**config.mk**
```make
export PLATFORM = ihp-sg13g2
export DESIGN_NAME = gnr_node_lut
export DESIGN_NICKNAME = d
export VERILOG_FILES = /design/src/rtl/gnr_node_lut.sv
export SDC_FILE = /design/constraint.sdc
export NUM_CORES = 1
export LEC_CHECK = 0
export BUFFER_PORTS_ARGS = -buffer_cell sg13g2_buf_2
export CORE_MARGIN = 24
export CORE_UTILIZATION = 34
export CTS_BUF_LIST = sg13g2_buf_2
export CTS_CLUSTER_DIAMETER = 60
export CTS_CLUSTER_SIZE = 6
export DETAILED_ROUTE_END_ITERATION = 6
export GPL_TIMING_DRIVEN = 0
export PLACE_DENSITY = 0.58
export SLEW_MARGIN = 40
export SYNTH_ARGS = -nofsm -noshare
export SYNTH_HDL_FRONTEND = slang
export SYNTH_SLANG_ARGS = --single-unit
export TNS_END_PERCENT = 30
```
**constraint.sdc**
```tcl
create_clock -name clk -period 1.24 [get_ports clk]
set_clock_uncertainty 0.2 [all_clocks]
set_input_delay 0.248 -clock clk [delete_from_list [all_inputs] [get_ports clk]]
set_output_delay 0.248 -clock clk [all_outputs]
set_load 0.01 [all_outputs]
```
**src/rtl/gnr_node_lut.sv**
```systemverilog
// gnr_node_lut: multi-channel Boolean-network node with a shared runtime truth table, per-channel update divider and optional stability flag (GNR_NODE_STABLE_EN)
module gnr_node_lut #(
    parameter int K = 4,
    parameter int C = 2,
    parameter int DIV_W = 4,
    parameter logic [(1<<K)-1:0] LUT_INIT = 16'hC080,
    parameter int STB_W = 4,
    parameter int STABLE_N = 8
) (
    input  logic                 clk,
    input  logic                 rst,
    input  logic                 reset_nos,
    input  logic [C-1:0]         init_state,
    input  logic [C-1:0]         start,
    input  logic [C*K-1:0]       regs,
    input  logic [C*DIV_W-1:0]   div,
    input  logic                 lut_we,
    input  logic [(1<<K)-1:0]    lut_wdata,
    output logic [C-1:0]         s,
    output logic [C-1:0]         upd,
    output logic [C-1:0]         stable
);
    logic [(1<<K)-1:0] lut_q;

    // shared truth table; same-cycle evaluations still see the old contents
    always_ff @(posedge clk) begin
        if (rst) lut_q <= LUT_INIT;
        else if (lut_we) lut_q <= lut_wdata;
    end

    for (genvar c = 0; c < C; c++) begin : g_ch
        logic [DIV_W-1:0] ph;
        logic             s_q;
        logic             upd_q;
        logic             nv;
        logic             ev;
        assign nv = lut_q[regs[c*K +: K]];
        assign ev = start[c] && (ph == '0);
        assign s[c] = s_q;
        assign upd[c] = upd_q;

        // state, phase and update pulse; network re-init beats the strobe
        always_ff @(posedge clk) begin
            if (rst) begin
                s_q   <= 1'b0;
                ph    <= '0;
                upd_q <= 1'b0;
            end else if (reset_nos) begin
                s_q   <= init_state[c];
                ph    <= '0;
                upd_q <= 1'b0;
            end else begin
                upd_q <= ev;
                if (ev) begin
                    s_q <= nv;
                    ph  <= div[c*DIV_W +: DIV_W];
                end else if (start[c]) begin
                    ph  <= ph - 1'b1;
                end
            end
        end

`ifdef GNR_NODE_STABLE_EN
        logic [STB_W-1:0] cnt;
        logic [STB_W-1:0] cnt_n;
        logic             st_q;
        assign cnt_n = (nv != s_q) ? '0 : (&cnt) ? cnt : cnt + 1'b1;
        assign stable[c] = st_q;

        // run length of unchanged evaluations, flag refreshed alongside upd
        always_ff @(posedge clk) begin
            if (rst || reset_nos) begin
                cnt  <= '0;
                st_q <= 1'b0;
            end else if (ev) begin
                cnt  <= cnt_n;
                st_q <= (cnt_n >= STB_W'(STABLE_N));
            end
        end
`else
        assign stable[c] = 1'b0;
`endif
    end
endmodule

```
==> flow_summary.toml, run 1 <==
[status]
status = "complete, no violations"

[drt]
drt_iter0_markers = 48
viasPerCell = 5.18
wl_per_cell_um = 23.7
route.detailed.drc = 0
drt.antenna.violating_nets = 0
drt-pass1-iter-count = 4
routed_wire_length_um = 5650
vias = 1232

[clock_network]
clk_pin_slew_worst_paths_ns = 0.07
clock_latency_ns = 0.21
tritoncts.num_buffers = 5
cts_sinks = 28
cts-root-buf = "buf_2"
cts_repair_resize_count = 0
cts_buffer_depth = 2
cts_max_level = 2
clock_tree_from_tritoncts = "done"

[synthesis]
synth_top_cells_by_area = "dfrbpq_1 49%, mux4_1 14%, a21oi_1 7.5%"
syn_inst = 145
synth_top_cell_area_share = 0.492
part_of_the_yosys_area_used_for_sequential_elements = 0.492
synth_seq_cells = 28
syn-mean-instance-area_um2 = 19.2
yosys_warnings = 1
synthesis.area_um2 = 2790
synth_area_leader_cell = "dfrbpq_1"
synth_cell_types = 21

[setup_path]
crit_path_start_kind = "register"
crit_path_end_kind = "register"
critical_path_arrival_ns = 1.03
critPathRequiredTime_ns = 1.11
timing.critical_path.fanout_max = 7
critPathKind = "register to register"

[placement]
placement.cell_area_um2 = 3390
dp_slack_ns = -0.117
place.gp.congestion = 0.526
dp_hpwl_um = 4600
portBuffers = 39

[floorplanning]
core_um2 = 7850
die-height_um = 139
fp-row-count = 23
initial_utilization = 0.355
design.die.area_um2 = 19200
floorplan.die.width_um = 139
ios = 46
tap_cells = 0

[power]
power.density_nw_per_um2 = 485
largest_vdd_supply_drop_mv = 3.42
total_power_mw = 1.79
leakage_nw = 277

[global_route]
metal2_usage = 0.0925
globalRoutemetal3Util = 0.0714
globalRoute.busiestLayer = "Metal2"
grt_max_degree = 9
globalRoute.totalOverflow = 0
grt_pass1_vias = 1316
grt_first_pass_wirelength_um = 8420
globalRouteTotalUtil = 0.0405
grtUsagemetal4 = 0
number_of_antenna_violations_at_the_first_check_in_global_routing = 0

[hold_path]
hold_path_class = "input pin to register"

[sta]
fin_hold_ws_ns = 0.0118
fmax_mhz = 863
worst_slew_pin_slew_ns = 0.184
fanout_violations = 0
maxSlewViolCount = 0
layout_setup_ws_ns = 0.0819
timing.max_slew.rel_slack = 0.927
hold_viol = 0
unrepaired_setup_endpoints_after_global_routing = "false"
final_min_period_over_clock_period = 0.934
layout_min_cycle_time_ns = 1.16
timing.final.setup_violations = 0

[final_layout]
final_util = 0.469
finalInstanceArea_um2 = 3680
antenna-diode-count = 0
post_route_cells_drive_above_1_share = 0.210
syn2layout_area_growth_pct = 32.0
nets = 280

[job]
maximum_capacitance_violations = 0
-- cells in the final DEF, fill, tap and decap left out --
cell type      instances
a221oi_1               2
buf_1                 18
nand2b_2               4
nand3b_1               2
or4_1                  3
buf_8                  1
tiehi                 28
a21oi_1               23
nor2b_1                1
buf_16                 1
o21ai_1                6
nor3_1                 4
nor2_1                 5
tielo                  2
nand2b_1              17
inv_1                  3
mux2_1                 3
dlygate4sd3_1         15
buf_2                 44
mux4_1                10
nand2_1               14
dfrbpq_1              28
or2_1                  4
-- Yosys cell counts --
cell type,instances
a21oi_1,23
a221oi_1,2
buf_1,12
buf_16,1
buf_8,1
dfrbpq_1,28
inv_1,3
mux2_1,3
mux4_1,10
nand2_1,14
nand2b_1,17
nand2b_2,4
nand3b_1,2
nor2_1,5
nor2b_1,1
nor3_1,4
o21ai_1,6
or2_1,4
or4_1,3
tiehi,1
tielo,1
-- per-layer routing --
metal / vias up / wire, um
Metal1: 694 / -
Metal2: 538 / 2920
Metal3: 0 / 2730
Metal4: 0 / 0
Metal5: - / 0
-- critical path: stages, from the launching register on --
cell      delay, ns
dfrbpq_1       0.20
nand2b_2       0.15
or4_1          0.23
nand2b_2       0.13
a221oi_1       0.11
-- stage by stage --
| stage | setup TNS [ns] | cells |
|---|---|---|
| 2_1_floorplan | 0 | 173 |
| 5_1_grt | 0 | 238 |
| 3_3_place_gp | 0 | 212 |
| 3_5_place_dp | -1.34 | 218 |
| 4_1_cts | 0 | 234 |
| 6_report | 0 | 238 |
-- where the power goes --
group	switching [mW]	total [mW]	internal, mW
combinational	0.0950	0.252	0.157
clock	0.180	0.262	0.0816
sequential	0.0204	1.27	1.25
total	0.296	1.79	1.49
-- timing repair --
action                    in CTS  in global routing
hold buffers                  11                  4
setup buffers                  0                  0
hold endpoints to repair      10                  3
-- registers in the layout, summed over array words and instances (netlist names) --
| name | count |
|---|---|
| g_ch.ph | 8 |
| g_ch.s_q | 2 |
| g_ch.upd_q | 2 |
| lut_q | 16 |
-- final timing paths --
kind | cells past startpoint | endpoint | slack [ns] | startpoint
worst max-delay path | 4 | g_ch[1].s_q$_SDFFE_PP0P_ | 0.08 | g_ch[1].ph[0]$_SDFFE_PP0P_
worst min-delay path | 3 | lut_q[6]$_SDFFE_PP0P_ | 0.01 | lut_wdata[6]
worst min register to register | 2 | g_ch[1].ph[0]$_SDFFE_PP0P_ | 0.12 | g_ch[1].ph[0]$_SDFFE_PP0P_
worst max register to register | 4 | g_ch[1].s_q$_SDFFE_PP0P_ | 0.08 | g_ch[1].ph[0]$_SDFFE_PP0P_
-- final cells by class --
type                            count  area [um^2]
Fill cell                         485         4170
Sequential cell                    28         1370
Multi-Input combinational cell     98         1230
Timing Repair Buffer               60          642
Tie cell                           30          218
Buffer                             14          156
Clock buffer                        5         45.4
Inverter                            3         16.3
-- kinds of logic (layout without fill, tap and decap cells) --
group / after synthesis / in the layout / share of synthesized area
simple gates: 54 / 54 / 0.180
buf+inv: 17 / 82 / 0.0618
compound gates: 31 / 31 / 0.105
other cells: 2 / 30 / 0.00521
flops: 28 / 28 / 0.492
mux: 13 / 13 / 0.156
Note: power is estimated with default switching activity, not from simulation.
==> run 2: changes to the inputs <==
Clock period 1.24 ns to 1.4 ns, I/O delays scaled along.
==> run 2 against run 1 <==
Die area unchanged; largest power group unchanged; critical path type unchanged; combinational power down 21%; worst setup slack better by 0.16 ns.
==> flow_summary.toml, run 2 (synthesis gave the netlist of run 1 again) <==
[floorplanning]
core_um2 = 7850
fp-row-count = 23
initial_utilization = 0.355
floorplan.die.width_um = 139
die-height_um = 139
design.die.area_um2 = 19200
ios = 46
tap_cells = 0

[clock_network]
cts-root-buf = "buf_2"
clk_pin_slew_worst_paths_ns = 0.08
cts_buffer_depth = 2
cts_max_level = 2
cts_sinks = 28
clock_tree_from_tritoncts = "done"
clock_latency_ns = 0.21
cts_setup_buffers = 0
tritoncts.num_buffers = 5

[global_route]
grt_pass1_vias = 1277
grt_first_pass_wirelength_um = 8220
grt_max_degree = 9
number_of_antenna_violations_at_the_first_check_in_global_routing = 0
globalRoute.totalOverflow = 0
globalRouteTotalUtil = 0.0396

[final_layout]
layout_top_registers = "lut_q (16), g_ch.ph (8)"
area_of_the_multi_input_gates_um2 = 1230
final_util = 0.440
largest_register_ff_count = 16
fillerInstances = 504
post_route_cells_drive_above_1_share = 0.223
final_cell_mix = "44 x buf_2, 28 x dfrbpq_1, 28 x tiehi, 23 x a21oi_1, 18 x buf_1"
area.sequential_um2 = 1370
largest_register = "lut_q"
layout.cells.most_common = "buf_2"
antenna-diode-count = 0
fin_cells = 224
syn2layout_area_growth_pct = 23.8
nets = 266

[sta]
unrepaired_setup_endpoints_after_global_routing = "false"
fanout_violations = 0
timing.final.setup_violations = 0
fin_hold_ws_ns = 0.0156
timing.max_slew.rel_slack = 0.927
layout_setup_ws_ns = 0.245
final_min_period_over_clock_period = 0.825
layout_min_cycle_time_ns = 1.16
totalNegativeSetupSlack_ns = 0
worst_slew_pin_slew_ns = 0.182
maxSlewViolCount = 0
fmax_mhz = 866
hold_viol = 0

[setup_path]
worst_setup_path_endpoint = "g_ch[0].s_q$_SDFFE_PP0P_"
worst-r2r-setup-slack_ns = 0.24
critPathKind = "register to register"
path_cells = "nand2b_2, or4_1, nand2b_2, a221oi_1"
timing.critical_path.fanout_max = 5
critical_path.max_stage_delay_ns = 0.24
crit_top_cell = "nand2b_2"
critical_path_arrival_ns = 1.03
cp-startpoint = "g_ch[0].ph[0]$_SDFFE_PP0P_"
crit_path_end_kind = "register"
cpLargestDelayFamily = "simple AND/OR/NAND/NOR gates"
worst-path-stages = 4
slowest_stage = "or4_1"
critPathRequiredTime_ns = 1.28
timing.critical_path.buf_inv = 0
crit-reg2reg-launch = "g_ch[0].ph[0]$_SDFFE_PP0P_"
critical_path.reg2reg.endpoint = "g_ch[0].s_q$_SDFFE_PP0P_"
r2r_cells = 4
crit_path_start_kind = "register"

[placement]
numPlacedInstances = 218
portBuffers = 39
dp_slack_ns = 0.0110
place.gp.congestion = 0.526
dp_hpwl_um = 4600

[drt]
vias = 1172
route.detailed.drc = 0
wl_per_cell_um = 24.4
drt.antenna.violating_nets = 0
viasPerCell = 5.23
routed_wire_length_um = 5470
drt_iter0_markers = 43
drt-pass1-iter-count = 4

[power]
p_sw_frac = 0.165
leakage_nw = 286
p_seq_frac = 0.723
pwr-share-clk = 0.149
netSwitchingPower_uw = 257
total_internal_power_mw = 1.30
power_frac_comb = 0.128
power.density_nw_per_um2 = 451
largest_vdd_supply_drop_mv = 3.49

[job]
maximum_capacitance_violations = 0

[hold_path]
hold_path_class = "input pin to register"

[status]
status = "complete, no violations"
[run 2: changes by cell type in the layout (fill, tap and decap cells not counted)]
cell	change
dlygate4sd3_1	-14
[run 2: power groups by stage]
stage	combinational (mW)	clock, mW	sequential, mW
detailed placement	0.197	0	1.15
floorplan	0.132	0	1.14
finish	0.199	0.231	1.13
CTS	0.198	0.246	1.12
global route	0.220	0.277	1.12
global placement	0.191	0	1.15
[run 2: final cells by class]
class / instances / area share
sequential: 28 / 0.398
multi-input combinational: 98 / 0.356
timing repair buffer: 46 / 0.120
tie: 30 / 0.0631
buffer: 14 / 0.0452
clock buffer: 5 / 0.0132
inverter: 3 / 0.00473
[run 2: repair_timing]
item	in CTS	in global routing
hold endpoints to repair	0	1
hold buffers	0	1
resized for setup	0	0
[run 2: through the flow]
step | cell area [um^2] | power (mW)
6_report | 3450 | 1.56
5_1_grt | 3450 | 1.62
4_1_cts | 3430 | 1.57
3_5_place_dp | 3390 | 1.35
3_3_place_gp | 3340 | 1.34
2_1_floorplan | 2990 | 1.27
[run 2: worst min path at each step]
stage / start / end / slack (ns) / cells after the start
final: rst / lut_q[8]$_SDFFE_PP0P_ / 0.02 / 2
after global routing: rst / lut_q[8]$_SDFFE_PP0P_ / 0.005 / 2
after CTS: rst / lut_q[10]$_SDFFE_PP0P_ / 0.01 / 2
after detailed placement: g_ch[1].ph[0]$_SDFFE_PP0P_ / g_ch[1].ph[0]$_SDFFE_PP0P_ / 0.10 / 2
after global placement: g_ch[1].ph[0]$_SDFFE_PP0P_ / g_ch[1].ph[0]$_SDFFE_PP0P_ / 0.1 / 2
after floorplan: g_ch[1].ph[0]$_SDFFE_PP0P_ / g_ch[1].ph[0]$_SDFFE_PP0P_ / 0.08 / 2
[run 2: layer usage]
layer,vias up,GRT usage,part of all wire,wire length (um)
Metal5,-,0,0,0
Metal4,0,0,0,0
Metal3,0,0.0710,0.49,2710
Metal2,506,0.0889,0.51,2770
Metal1,666,-,-,-
==> run 3: changes to the inputs <==
Settings changed: ABC_AREA from default to 1, PLACE_DENSITY 0.58 to 0.59.
Clock period 1.4 ns to 1 ns, I/O delays scaled along.
==> run 3 against run 2 <==
The run now ends with negative setup slack unresolved; via count grew 43%; clock-buffer cell count is the same; largest cell class unchanged; sequential share of layout area shrank 7.8 points; highest routed layer is now Metal4; register-to-register slack lost 0.33 ns; sequential cell count is the same; first-iteration DRC count grew 120%; sequential power grew 41%; cell area grew 26%.
==> flow_summary.toml, run 3 <==
[drt]
routed_wire_length_um = 6910
vias = 1672
drt_iter0_markers = 95
routed-wl-metal3_um = 2830
wirelength_metal2_um = 3960
route.detailed.drc = 0
wl_per_cell_um = 19.9
metal4WireLength_um = 112
drt.antenna.violating_nets = 0
drt-pass1-iter-count = 4
viasPerCell = 4.82

[final_layout]
largest_register = "lut_q"
nets = 389
layout.cells.most_common = "buf_2"
syn2layout_area_growth_pct = 46.6
area_of_the_multi_input_gates_um2 = 1270
fin_cells = 347
post_route_cells_drive_above_1_share = 0.291
layout_top_registers = "lut_q (16), g_ch.ph (8)"
area.sequential_um2 = 1380
antenna-diode-count = 0
finalInstanceArea_um2 = 4330
fillerInstances = 520
final_cell_mix = "54 x buf_2, 35 x nand2_1, 30 x buf_1, 28 x tiehi, 27 x dlygate4sd3_1"
largest_register_ff_count = 16

[clock_network]
clock_tree_from_tritoncts = "done"
cts_sinks = 28
tritoncts.num_buffers = 5
cts-root-buf = "buf_2"
cts_max_level = 2
cts_buffer_depth = 2
clock_latency_ns = 0.21
clk_pin_slew_worst_paths_ns = 0.08

[synthesis]
synth_top_cell_area_share = 0.464
synth_top_cells_by_area = "dfrbpq_1 46%, nand2_1 10%, nand3_1 8.0%"
synthesis.area_um2 = 2950
syn_inst = 217
part_of_the_yosys_area_used_for_sequential_elements = 0.464
synth_area_leader_cell = "dfrbpq_1"
syn-mean-instance-area_um2 = 13.6
yosys-top-cells-count = "41 x nand2_1, 30 x inv_1, 28 x dfrbpq_1"
synth_seq_cells = 28
ys.flop_type = "dfrbpq_1"
yosysMostFrequentCell = "nand2_1"
yosys_warnings = 1
synth_cell_types = 19

[sta]
timing.final.setup_violations = 10
hold_viol = 0
totalNegativeSetupSlack_ns = -0.518
fmax_mhz = 924
timing.max_slew.rel_slack = 0.921
final_min_period_over_clock_period = 1.08
unrepaired_setup_endpoints_after_global_routing = "true"
layout_setup_ws_ns = -0.0822
maxSlewViolCount = 0
layout_min_cycle_time_ns = 1.08
worst_slew_pin_slew_ns = 0.199
fanout_violations = 0

[global_route]
number_of_antenna_violations_at_the_first_check_in_global_routing = 0
grt_max_degree = 9
globalRoute.totalOverflow = 0
globalRouteTotalUtil = 0.0476
grt_pass1_vias = 1692
grt_first_pass_wirelength_um = 10500

[power]
largest_vdd_supply_drop_mv = 8.47
power.density_nw_per_um2 = 540
total_power_mw = 2.34
leakage_nw = 279

[floorplanning]
fp-row-count = 24
floorplan.die.width_um = 141
die-height_um = 141
initial_utilization = 0.350
tap_cells = 0
ios = 46
design.die.area_um2 = 19900
core_um2 = 8450

[setup_path]
critPathRequiredTime_ns = 0.89
cpLargestDelayFamily = "buffers and inverters"
crit_top_cell = "buf_1"
crit_path_end_kind = "register"
critPathKind = "register to register"
timing.critical_path.buf_inv = 5
path_cells = "nor2_2, buf_1, buf_1, buf_1, buf_1, buf_1, o21ai_1, a21oi_1"
critical_path.max_stage_delay_ns = 0.21
crit_path_start_kind = "register"
timing.critical_path.fanout_max = 2
critical_path_arrival_ns = 0.98
slowest_stage = "dfrbpq_2"

[placement]
dp_hpwl_um = 5100
placement.cell_area_um2 = 3560
portBuffers = 40
dp_slack_ns = -0.345
numPlacedInstances = 291
place.gp.congestion = 0.492

[job]
maximum_capacitance_violations = 0

[hold_path]
hold_path_class = "input pin to register"

[status]
failed_checks = "negative setup slack"
status = "finished with violations"
-- run 3: area by class of cell --
type,count,share of cell area
Inverter,38,0.0574
Tie cell,30,0.0503
Sequential cell,28,0.319
Clock buffer,5,0.0105
Multi-Input combinational cell,137,0.293
Timing Repair Buffer,97,0.241
Buffer,12,0.0285
-- run 3: final timing paths --
| path | from | to | slack (ns) | cells after the start |
|---|---|---|---|---|
| max | g_ch[1].ph[0]$_SDFFE_PP0P_ | g_ch[1].ph[0]$_SDFFE_PP0P_ | -0.08 | 8 |
| min | lut_we | lut_q[11]$_SDFFE_PP0P_ | 0.01 | 3 |
| max reg2reg | g_ch[1].ph[0]$_SDFFE_PP0P_ | g_ch[1].ph[0]$_SDFFE_PP0P_ | -0.08 | 8 |
| min reg2reg | lut_q[12]$_SDFFE_PP0P_ | lut_q[12]$_SDFFE_PP0P_ | 0.11 | 2 |
-- run 3: what timing repair did --
| item | in CTS | in global routing |
|---|---|---|
| hold buffers | 27 | 0 |
| setup endpoints to repair | 16 | 22 |
| cloned | 0 | 0 |
| pin swaps | 11 | 17 |
| hold endpoints to repair | 26 | 0 |
| setup buffers | 18 | 7 |
| resized for setup | 18 | 17 |
-- run 3: metrics by stage --
step	utilization	hold slack (ns)
after floorplan	-	0.0837
after global placement	0.417	0.0980
after detailed placement	0.422	0.104
after CTS	0.502	0.000993
after global routing	0.512	0.00216
final	0.512	0.0141
-- run 3: power by group --
group	switching, mW	internal, mW
clock	0.227	0.101
sequential	0.0189	1.57
combinational	0.206	0.216
-- run 3: worst register-to-register path: cells and delay by family, from the launching register on --
family	cells	stage delay [ns]
compound gates	2	0.12
simple gates	1	0.07
buf+inv	5	0.35
flops	1	0.21
-- run 3: per-layer routing --
layer,up-vias,global-route usage,part of all wire
Metal1,947,-,-
Metal2,707,0.122,0.57
Metal3,18,0.0736,0.41
Metal4,0,0,0.016
Metal5,-,0,0
-- run 3: cell families (layout without fill, tap and decap cells) --
group	Yosys count	count (layout)	synth area share
buf+inv	50	152	0.120
simple gates	91	91	0.262
flops	28	28	0.464
other cells	2	30	0.00491
compound gates	46	46	0.149
